File: config.mk
export PLATFORM = asap7
export DESIGN_NAME = axi_lite_regfile_slave
export DESIGN_NICKNAME = d
export VERILOG_FILES = /design/src/rtl/axi_lite_regfile_slave.sv
export SDC_FILE = /design/constraint.sdc
export NUM_CORES = 1
export LEC_CHECK = 0
export ABC_AREA = 0
export BUFFER_PORTS_ARGS = -buffer_cell BUFx4_ASAP7_75t_R
export CAP_MARGIN = 20
export CORE_MARGIN = 1.5
export CORE_UTILIZATION = 35
export CORNER = BC
export DETAILED_ROUTE_END_ITERATION = 10
export GPL_TIMING_DRIVEN = 0
export PLACE_DENSITY_LB_ADDON = 0.08
export SYNTH_ARGS = -nofsm -noshare
export SYNTH_HDL_FRONTEND = slang
export SYNTH_SLANG_ARGS = --single-unit
File: constraint.sdc
# times in ps, capacitances in fF
create_clock -name clk_i -period 970 [get_ports clk_i]
set_input_delay 97 -clock clk_i [delete_from_list [all_inputs] [get_ports clk_i]]
set_output_delay 97 -clock clk_i [all_outputs]
set_load 2 [all_outputs]
File: src/rtl/axi_lite_regfile_slave.sv
// axi_lite_regfile_slave: AXI4-Lite responder fronting a NUM_REGS x DATA_WIDTH register bank
//
// Ports:
//   clk_i, rst_i                     clock, asynchronous active-high reset
//   aw_* / w_* / b_*                 AXI-Lite write address, data and response channels
//   ar_* / r_*                       AXI-Lite read address and data channels
//   reg_q_o                          flat register contents, reg k at [k*DATA_WIDTH +: DATA_WIDTH]
//   wr_pulse_o                       one-cycle pulse per register written with any strobe set
//
// Build option: define AXI_LITE_REGFILE_SLVERR_EN to answer out-of-range accesses with SLVERR
// instead of silently dropping them with OKAY.
module axi_lite_regfile_slave #(
    parameter int ADDR_WIDTH = 32,
    parameter int DATA_WIDTH = 32,
    parameter int NUM_REGS   = 8
) (
    input  logic                           clk_i,
    input  logic                           rst_i,
    input  logic [ADDR_WIDTH-1:0]          aw_addr_i,
    input  logic                           aw_valid_i,
    output logic                           aw_ready_o,
    input  logic [DATA_WIDTH-1:0]          w_data_i,
    input  logic [DATA_WIDTH/8-1:0]        w_strb_i,
    input  logic                           w_valid_i,
    output logic                           w_ready_o,
    output logic [1:0]                     b_resp_o,
    output logic                           b_valid_o,
    input  logic                           b_ready_i,
    input  logic [ADDR_WIDTH-1:0]          ar_addr_i,
    input  logic                           ar_valid_i,
    output logic                           ar_ready_o,
    output logic [DATA_WIDTH-1:0]          r_data_o,
    output logic [1:0]                     r_resp_o,
    output logic                           r_valid_o,
    input  logic                           r_ready_i,
    output logic [NUM_REGS*DATA_WIDTH-1:0] reg_q_o,
    output logic [NUM_REGS-1:0]            wr_pulse_o
);
    localparam int SW  = DATA_WIDTH / 8;
    localparam int OFS = $clog2(SW);
    localparam int IW  = $clog2(NUM_REGS);
    localparam logic [1:0] OKAY = 2'b00;
`ifdef AXI_LITE_REGFILE_SLVERR_EN
    localparam logic [1:0] BAD_RESP = 2'b10;
`else
    localparam logic [1:0] BAD_RESP = 2'b00;
`endif

    logic [DATA_WIDTH-1:0] regs [NUM_REGS];
    logic                  aw_held, w_held;
    logic [ADDR_WIDTH-1:0] aw_addr_q;
    logic [DATA_WIDTH-1:0] w_data_q;
    logic [SW-1:0]         w_strb_q;

    logic                  aw_hs, w_hs, ar_hs, commit, wr_in, rd_in;
    logic [ADDR_WIDTH-1:0] wr_addr;
    logic [DATA_WIDTH-1:0] wr_data;
    logic [SW-1:0]         wr_strb;
    logic [IW-1:0]         wr_idx, rd_idx;

    assign aw_ready_o = !aw_held && !b_valid_o;
    assign w_ready_o  = !w_held && !b_valid_o;
    assign ar_ready_o = !r_valid_o;

    assign aw_hs  = aw_valid_i && aw_ready_o;
    assign w_hs   = w_valid_i && w_ready_o;
    assign ar_hs  = ar_valid_i && ar_ready_o;
    // Either half may already be parked or arriving right now; commit once both are present.
    assign commit = (aw_held || aw_hs) && (w_held || w_hs);

    assign wr_addr = aw_held ? aw_addr_q : aw_addr_i;
    assign wr_data = w_held ? w_data_q : w_data_i;
    assign wr_strb = w_held ? w_strb_q : w_strb_i;
    assign wr_in   = (wr_addr >> OFS) < ADDR_WIDTH'(NUM_REGS);
    assign wr_idx  = wr_addr[OFS +: IW];
    assign rd_in   = (ar_addr_i >> OFS) < ADDR_WIDTH'(NUM_REGS);
    assign rd_idx  = ar_addr_i[OFS +: IW];

    always_ff @(posedge clk_i or posedge rst_i) begin
        if (rst_i) begin
            aw_held    <= 1'b0;
            w_held     <= 1'b0;
            aw_addr_q  <= '0;
            w_data_q   <= '0;
            w_strb_q   <= '0;
            b_valid_o  <= 1'b0;
            b_resp_o   <= OKAY;
            wr_pulse_o <= '0;
            for (int i = 0; i < NUM_REGS; i++) regs[i] <= '0;
        end else begin
            wr_pulse_o <= (commit && wr_in && |wr_strb) ? NUM_REGS'(1) << wr_idx : '0;
            if (b_valid_o && b_ready_i) b_valid_o <= 1'b0;
            if (commit) begin
                aw_held   <= 1'b0;
                w_held    <= 1'b0;
                b_valid_o <= 1'b1;
                b_resp_o  <= wr_in ? OKAY : BAD_RESP;
                if (wr_in)
                    for (int b = 0; b < SW; b++)
                        if (wr_strb[b]) regs[wr_idx][b*8 +: 8] <= wr_data[b*8 +: 8];
            end else begin
                if (aw_hs) begin
                    aw_held   <= 1'b1;
                    aw_addr_q <= aw_addr_i;
                end
                if (w_hs) begin
                    w_held   <= 1'b1;
                    w_data_q <= w_data_i;
                    w_strb_q <= w_strb_i;
                end
            end
        end
    end

    // Reads sample the bank before this edge's write lands, so a colliding read sees the old value.
    always_ff @(posedge clk_i or posedge rst_i) begin
        if (rst_i) begin
            r_valid_o <= 1'b0;
            r_data_o  <= '0;
            r_resp_o  <= OKAY;
        end else if (ar_hs) begin
            r_valid_o <= 1'b1;
            r_data_o  <= rd_in ? regs[rd_idx] : '0;
            r_resp_o  <= rd_in ? OKAY : BAD_RESP;
        end else if (r_valid_o && r_ready_i) begin
            r_valid_o <= 1'b0;
        end
    end

    for (genvar k = 0; k < NUM_REGS; k++) begin : g_exp
        assign reg_q_o[k*DATA_WIDTH +: DATA_WIDTH] = regs[k];
    end
endmodule

==> results of run 1 <==
[cell type report]
class	count	area [sq um]	area share, %
Tap cell	268	7.815	2.112
Tie cell	370	16.18	4.375
Clock buffer	29	7.348	1.986
Clock inverter	7	0.5978	0.1616
Multi-Input combinational cell	1215	125.8	34.01
Buffer	197	16.45	4.446
Timing Repair Buffer	409	43.27	11.70
Sequential cell	366	138.7	37.50
Inverter	311	13.71	3.705
[worst reg2reg max path, stage by stage, from the launching register on]
cell and delay, ps:
DFFASRHQNx1 45, AND4x1 28, AND5x1 34, AO32x1 33
BUFx2 34, BUFx2 33, AND5x1 36, AO21x2 13
[per-stage QoR]
stage               setup slack (ps)  power (mW)  area (sq um)  util [%]
floorplan                      171.5      0.8744         310.9         -
global placement              -94.17      0.9956         359.7     42.94
detailed placement             635.1      0.9981         362.0     43.21
CTS                            680.2       1.418         369.9     44.16
global route                   676.4       1.461         369.9     44.16
finish                         685.9       1.426         369.9     44.16
[cells in the mapped netlist (2+ instances only)]
cell type,instances,area (sq um)
DFFASRHQNx1,366,138.7
AOI21x1,29,3.383
OA211x2,132,15.40
BUFx2,149,10.86
AO22x1,3,0.3937
AO21x2,160,16.33
AND5x1,260,30.33
BUFx4f,7,0.8165
OR2x2,2,0.1750
NOR3x1,3,0.4811
OR3x1,69,6.036
INVx1,310,13.56
OR5x1,6,0.6998
AOI211x1,2,0.3499
AO21x1,99,8.661
OA21x2,78,7.961
AO32x1,33,3.849
OR4x2,28,3.266
AO221x1,2,0.2916
AND4x1,6,0.6124
AOI22x1,4,0.5832
AND2x2,12,1.050
AND3x1,7,0.6124
BUFx3,21,1.837
OR3x4,3,0.3937
BUFx8,2,0.3499
OR2x4,2,0.2333
NOR2x1,36,3.149
NAND2x1,217,18.98
OR4x1,15,1.531
BUFx6f,17,2.479
[power by group]
part	switching [mW]	internal (mW)	total [mW]
logic	0.336	0.184	0.520
registers	0.0461	0.434	0.480
clock network	0.211	0.214	0.426
[path summary, 6_finish.rpt]
check	startpoint	to	slack (ps)	cells after the start
worst max register to register	aw_addr_q[14]	reg_q_o[245]	696	7
worst min-delay path	b_ready_i	b_valid_o	34	2
max in group asynchronous	rst_i	w_data_q[29]	767	5
min in group asynchronous	rst_i	reg_q_o[201]	41	2
worst min register to register	w_data_q[29]	w_data_q[29]	40	1
worst max-delay path	aw_held	aw_ready_o	686	4
[layout by cell type, fill, tap and decap left out, types with 8 or more instances in the layout]
master       netlist  final
OA211x2          132    132
BUFx8              2      8
OR4x1             15     15
AO32x1            33     33
INVx1            310    309
AND2x2            12     12
AND5x1           260    260
AO21x2           160    160
DFFASRHQNx1      366    366
NOR2x1            36     36
NAND2x1          217    217
BUFx6f            17     17
AO21x1            99     99
BUFx16f            0     25
BUFx3             21     21
TIEHIx1            1    366
BUFx2            149    153
OR4x2             28     28
AOI21x1           29     29
BUFx4              1    403
OA21x2            78     78
OR3x1             69     69
[metal layers]
| metal | GRT usage (%) | vias to the layer above | part of all wire (%) | routed length, um |
|---|---|---|---|---|
| M1 | - | 8752 | - | - |
| M2 | 29.74 | 15114 | 38 | 4214 |
| M3 | 24.60 | 2323 | 47 | 5215 |
| M4 | 3.992 | 339 | 12 | 1307 |
| M5 | 2.708 | 4 | 3.8 | 419 |
| M6 | 0.04192 | 2 | 0.090 | 10 |
| M7 | 0.02698 | - | 0.027 | 3 |
[flip-flops by register name, indices dropped and copies added (netlist names)]
name,cells
w_data_q,32
r_data_o,32
wr_pulse_o,8
aw_held,1
b_valid_o,1
w_strb_q,4
aw_addr_q,30
w_held,1
r_valid_o,1
reg_q_o,256
[logic make-up after synthesis]
family	synth area share [%]
buffers and inverters	10.22
other	0.02968
flip-flops	47.07
AO/OA/AOI/OAI	19.67
AND/OR/NAND/NOR	23.02
==> flow_metrics.tcl, run 1 <==
set metrics [dict create \
    start_util_pct 35.19 \
    hold_viol 0 \
    cts_setup_buffers 0 \
    tns_ps 0 \
    cts_tree "built" \
    max_stage_delay_ps 42 \
    place_hpwl_um 9007 \
    clk_pin_slew_worst_paths_ps 13 \
    cpLargestDelayFamily "buffers and inverters" \
    fin_nets 2998 \
    drv_slew 0 \
    finalClockSkew_ps 7.293 \
    critPathKind "flop to primary output" \
    dr.first_iter.drc_count 616 \
    tightest_slew_ps 147.6 \
    die_area_sq_um 1025 \
    crit_top_cell "BUFx6f" \
    dieWidth_um 32.02 \
    end_kind "primary output" \
    p_per_area_nw_per_um2 3854 \
    path_buf_inv 3 \
    synthArstFlopShare_pct 100.0 \
    wire_per_inst_um 3.521 \
    finalNonFillerCells 3172 \
    drtAntennaViolNets 0 \
    slew_headroom_pct 53.88 \
    rows 107 \
    whs_ps 34.18 \
    core_sq_um 837.8 \
    place.port_buffers 402 \
    grt_pass1_vias 21911 \
    ys_seq_area_share_pct 47.07 \
    via_per_inst 8.365 \
    drive_gt1_share_pct 36.74 \
    grt_start_max_net_pins 59 \
    vdd_drop_max_v 0.001615 \
    status "completed" \
    ys.flop_type "DFFASRHQNx1" \
    synthCells 2091 \
    drcViolationCount 0 \
    rsz0062_at_grt "no" \
    dr_total_vias 26534 \
    grt_usage_pct 12.48 \
    required_ps 873 \
    clk_path_buf_depth 3 \
    grt_first_pass_wirelength_um 15380 \
    holdBufCountCts 0 \
    fmax_ghz 3.519 \
    netlist_area_sq_um 294.8 \
    critPathLaunchType "flop" \
    pin_count 412 \
    cts-buffers-inserted 21 \
    p_leak_nw 208.8 \
    die_height_um 32.02 \
    cts_root_buf "BUFx8" \
    drt-pass1-iter-count 5 \
    crit_arrival_ps 187 \
    routabilityCongestion 0.6099 \
    dp_cells 3136 \
    fin_crit_sh_pct 29.29 \
    cp_max_fo 10 \
    synth.distinct_cells 42 \
    setup_viol 0 \
    h-tree-depth 1 \
    ctsResizeCount 0 \
    cpMaxStageDelayCell "DFFASRHQNx1" \
    area_delta_synth_final_pct 25.50 \
    path_cells "BUFx6f > BUFx6f > AND2x2 > BUFx4" \
    clk_latency_ps 72 \
    hold_path.class "input port to flop" \
    finalCriticalPeriod_ps 284.1 \
    yosys_warnings 1 \
    wl_um 11170 \
    fill_cells 4454 \
    avgSynthCellArea_sq_um 0.1410 \
    gr-total-overflow 0 \
    maxCapViolCount 0 \
    antenna_cells 0 \
    ys_ff_latch 366 \
    cts_sinks 366 \
]
Note: power is estimated with default switching activity, not from simulation.
==> run 2: changes to the inputs <==
clock period = 280 ps   (was 970 ps; I/O delays follow)
==> flow_metrics.tcl, run 2 (same netlist as run 1, synthesis figures left out) <==
set metrics [dict create \
    pin_count 412 \
    path_cells "AND4x1 > AND5x1 > AO32x1 > BUFx2 > BUFx2 > AND5x1 > AO21x2" \
    drv_slew 0 \
    crit_arrival_ps 326 \
    grt_usage_pct 12.68 \
    max_stage_delay_ps 45 \
    vdd_drop_max_v 0.006296 \
    p_per_area_nw_per_um2 13760 \
    final_cell_mix "403 x BUFx4, 369 x BUFx2, 366 x DFFASRHQNx1, 366 x TIEHIx1, 309 x INVx1" \
    via_per_inst 8.133 \
    fin_util_pct 46.17 \
    tightest_slew_ps 299.0 \
    regArea_sq_um 138.7 \
    antenna_cells 0 \
    hold_start "w_data_i[26]" \
    use_m2_pct 29.65 \
    finalCriticalPeriod_ps 270.4 \
    cts_sinks 366 \
    p_leak_nw 220.2 \
    use_m3_pct 25.63 \
    cts_root_buf "BUFx8" \
    cp_max_fo 10 \
    routabilityCongestion 0.6192 \
    p_total_mw 5.323 \
    dieWidth_um 32.02 \
    status "completed" \
    fin_crit_sh_pct 96.56 \
    hold_viol 0 \
    finalClockSkew_ps 9.998 \
    die_height_um 32.02 \
    use_m4_pct 4.152 \
    die_area_sq_um 1025 \
    place.port_buffers 402 \
    grt_pass1_vias 23538 \
    multi_input_area_sq_um 125.8 \
    final_common_cell "BUFx4" \
    drtAntennaViolNets 0 \
    start_util_pct 35.19 \
    hold_path.class "input port to flop" \
    maxCapViolCount 0 \
    grt_busiest_layer "M2" \
    dr.first_iter.drc_count 647 \
    h-tree-depth 1 \
    grt_first_pass_wirelength_um 15760 \
    required_ps 336 \
    pre_cts_slack_ps 13.41 \
    cts_tree "built" \
    drt-pass1-iter-count 4 \
    area_delta_synth_final_pct 31.22 \
    fin_nets 3216 \
    setup_viol 0 \
    slew_headroom_pct 6.559 \
    cts-buffers-inserted 22 \
    timing.rr.start "aw_addr_q[12]" \
    drcViolationCount 0 \
    setup_slack_ps 9.634 \
    dr_total_vias 27587 \
    clk_path_buf_depth 3 \
    gr-total-overflow 0 \
    fill_cells 4532 \
    drive_gt1_share_pct 41.20 \
    fmax_ghz 3.699 \
    wire_per_inst_um 3.357 \
    core_sq_um 837.8 \
    critPathKind "flop to flop" \
    clk_latency_ps 75 \
    place_hpwl_um 8956 \
    critPathLaunchType "flop" \
    crit_start "aw_addr_q[12]" \
    grt_start_max_net_pins 98 \
    wl_um 11390 \
    end_kind "flop" \
    rows 107 \
    rsz0062_at_grt "no" \
    largest_reg_flops 256 \
    clk_pin_slew_worst_paths_ps 14 \
    cpMaxStageDelayCell "DFFASRHQNx1" \
]
## run 2: per-layer routing
layer | part of all wire (%) | wire [um]
M2 | 37 | 4236
M3 | 47 | 5402
M4 | 12 | 1376
M5 | 3.3 | 372
M6 | 0 | 0
M7 | 0 | 0
## run 2: through the flow
| stage | area, sq um | std cells | setup TNS [ps] | hold slack [ps] |
|---|---|---|---|---|
| after floorplan | 310.9 | 2459 | 0 | 23.66 |
| after global placement | 359.7 | 3129 | -29446 | 39.32 |
| after detailed placement | 360.8 | 3132 | 0 | 39.85 |
| after CTS | 386.3 | 3389 | 0 | 1.694 |
| after global routing | 386.8 | 3392 | 0 | 3.456 |
| final | 386.8 | 3392 | 0 | 5.476 |
## run 2: timing repair
action | in CTS | in global routing
gates resized for setup | 0 | 1
endpoints found under the hold margin | 156 | 0
setup buffers | 0 | 2
hold buffers | 218 | 0
endpoints found under the setup margin | 0 | 3
## run 2: worst paths after layout
| kind | slack [ps] | endpoint | cells past startpoint |
|---|---|---|---|
| min in group asynchronous | 10 | reg_q_o[233] | 5 |
| worst max register to register | 10 | reg_q_o[249] | 7 |
| worst max-delay path | 10 | reg_q_o[249] | 7 |
| worst min register to register | 40 | w_data_q[25] | 1 |
| max in group asynchronous | 41 | reg_q_o[54] | 8 |
| worst min-delay path | 5 | w_data_q[26] | 6 |
## run 2: cell type report
cell class | count | area share [%]
plain buffers | 197 | 4.255
clock buffers | 36 | 2.348
clock inverters | 3 | 0.1432
inverters | 311 | 3.562
multi-input cells | 1215 | 32.53
flip-flops and latches | 366 | 35.87
well taps | 268 | 2.020
tie cells | 370 | 4.184
repair buffers | 626 | 15.09
## run 2: power by group
group | total [mW] | switching (mW) | internal, mW
Sequential | 1.67 | 0.161 | 1.51
Clock | 1.66 | 0.750 | 0.911
Combinational | 2.00 | 1.22 | 0.778
Total | 5.32 | 2.13 | 3.19
## run 2: critical path: cells and delay by family (launching register included)
kind | cells | cell delay [ps]
compound gates | 2 | 45
simple gates | 3 | 95
flops | 1 | 45
buf+inv | 2 | 59
==> run 3: changes to the inputs <==
RECOVER_POWER = 25   (was default)
==> flow_metrics.tcl, run 3 (same netlist as run 1, synthesis figures left out) <==
set metrics [dict create \
    status "finished with violations" \
    failed_checks "slew limit, setup timing" \
    power_frac_comb_pct 37.5 \
    setup_slack_ps -8.723 \
    fin_crit_sh_pct 103.1 \
    area_delta_synth_final_pct 31.12 \
    routabilityCongestion 0.6192 \
    slew_headroom_pct -3.416 \
    die_height_um 32.02 \
    final_common_cell "BUFx4" \
    clk_latency_ps 74 \
    cts_sinks 366 \
    drcViolationCount 0 \
    cp_max_fo 95 \
    drive_gt1_share_pct 41.20 \
    grt_start_max_net_pins 98 \
    drv_slew 33 \
    dr_wl_m4_um 1374 \
    h-tree-depth 1 \
    crit_arrival_ps 381 \
    via_per_inst 8.080 \
    place_area_sq_um 360.8 \
    finalClockSkew_ps 8.027 \
    p_sw_mw 2.129 \
    clk_path_buf_depth 3 \
    place_hpwl_um 8956 \
    gr-total-overflow 0 \
    core_sq_um 837.8 \
    clk_pin_slew_worst_paths_ps 14 \
    required_ps 372 \
    critPathLaunchType "input port" \
    place.port_buffers 402 \
    finalCriticalPeriod_ps 288.7 \
    final_cell_mix "403 x BUFx4, 369 x BUFx2, 366 x DFFASRHQNx1, 366 x TIEHIx1, 309 x INVx1" \
    drtAntennaViolNets 0 \
    cts-buffers-inserted 22 \
    pin_count 412 \
    dr.first_iter.drc_count 640 \
    largest_reg_flops 256 \
    share_seq_of_total_power_pct 31.3 \
    dieWidth_um 32.02 \
    die_area_sq_um 1025 \
    wire_per_inst_um 3.354 \
    cts_tree "built" \
    tns_ps -212.4 \
    drt-pass1-iter-count 7 \
    fin_nets 3216 \
    p_leak_nw 219.9 \
    power.share.switching_pct 40.00 \
    start_util_pct 35.19 \
    rsz0062_at_grt "no" \
    tightest_slew_ps 330.9 \
    hold_viol 0 \
    cts_root_buf "BUFx8" \
    grt_pass1_vias 23538 \
    hold_path.class "input port to flop" \
    critPathKind "input port to asynchronous set/reset pin" \
    grt_usage_pct 12.68 \
    antenna_cells 0 \
    wl_um 11380 \
    clockPowerShare_pct 31.2 \
    maxCapViolCount 0 \
    setup_viol 36 \
    p_per_area_nw_per_um2 13770 \
    m3WireLength_um 5374 \
    p_total_mw 5.323 \
    internal_power_mw 3.194 \
    wl_m2_um 4240 \
    fin_area_sq_um 386.5 \
    dr_total_vias 27409 \
    vdd_drop_max_v 0.006308 \
    fmax_ghz 3.464 \
    grt_first_pass_wirelength_um 15760 \
    rows 107 \
    end_kind "asynchronous set/reset pin" \
]
[run 3: changes by cell type in the layout (fill, tap and decap cells not counted)]
cell / previous run / this run
BUFx16f: 24 / 23
INVx2: 0 / 1
INVx8: 1 / 0
BUFx3: 24 / 25
[run 3: worst paths after layout]
kind / startpoint / to / slack (ps) / depth (start not counted)
worst max-delay path: rst_i / w_data_q[19] / -9 / 8
max in group clk_i: aw_addr_q[12] / reg_q_o[249] / 9 / 7
worst min-delay path: w_data_i[26] / w_data_q[26] / 5 / 6
worst min register to register: w_data_q[25] / w_data_q[25] / 40 / 1
worst max register to register: aw_addr_q[12] / reg_q_o[249] / 9 / 7
min in group asynchronous: rst_i / reg_q_o[233] / 41 / 5
[run 3: critical path, cell delays in order]
cell,delay [ps]
BUFx2,11
BUFx2,12
BUFx4,17
BUFx2,14
INVx2,67
BUFx16f,44
BUFx16f,36
BUFx16f,21
[run 3: power groups by stage]
stage,logic [mW],registers [mW],clock network (mW)
finish,1.99,1.67,1.66
global route,2.05,1.67,1.72
CTS,1.95,1.67,1.67
detailed placement,1.76,1.70,0
global placement,1.73,1.70,0
floorplan,1.33,1.68,0
[run 3: what timing repair did]
item	in CTS	in global routing
setup buffers	0	2
hold endpoints to repair	156	0
hold buffers	218	0
gates resized for setup	0	1
setup endpoints to repair	0	3
[run 3: layout make-up]
class | count | area [sq um]
Buffer | 197 | 16.46
Tie cell | 370 | 16.18
Clock inverter | 3 | 0.5540
Fill cell | 4535 | 451.3
Inverter | 311 | 13.69
Timing Repair Buffer | 626 | 58.15
Tap cell | 268 | 7.815
Sequential cell | 366 | 138.7
Clock buffer | 36 | 9.083
Multi-Input combinational cell | 1215 | 125.8
[run 3: stage by stage]
| stage | hold slack, ps | instances | worst slack, ps | utilization [%] |
|---|---|---|---|---|
| after floorplan | 23.66 | 2459 | 23.96 | - |
| after global placement | 39.32 | 3129 | -119.6 | 42.94 |
| after detailed placement | 39.85 | 3132 | 13.41 | 43.07 |
| after CTS | 1.694 | 3389 | 7.191 | 46.11 |
| after global routing | 3.456 | 3392 | 4.036 | 46.14 |
| final | 5.294 | 3392 | -8.723 | 46.14 |
[run 3: metal layers]
metal / up-vias / track usage [%] / part of all wire [%]
M1: 9190 / - / -
M2: 15500 / 29.65 / 37
M3: 2360 / 25.63 / 47
M4: 355 / 4.152 / 12
M5: 2 / 2.485 / 3.4
M6: 2 / 0 / 0
M7: - / 0.02698 / 0.0088
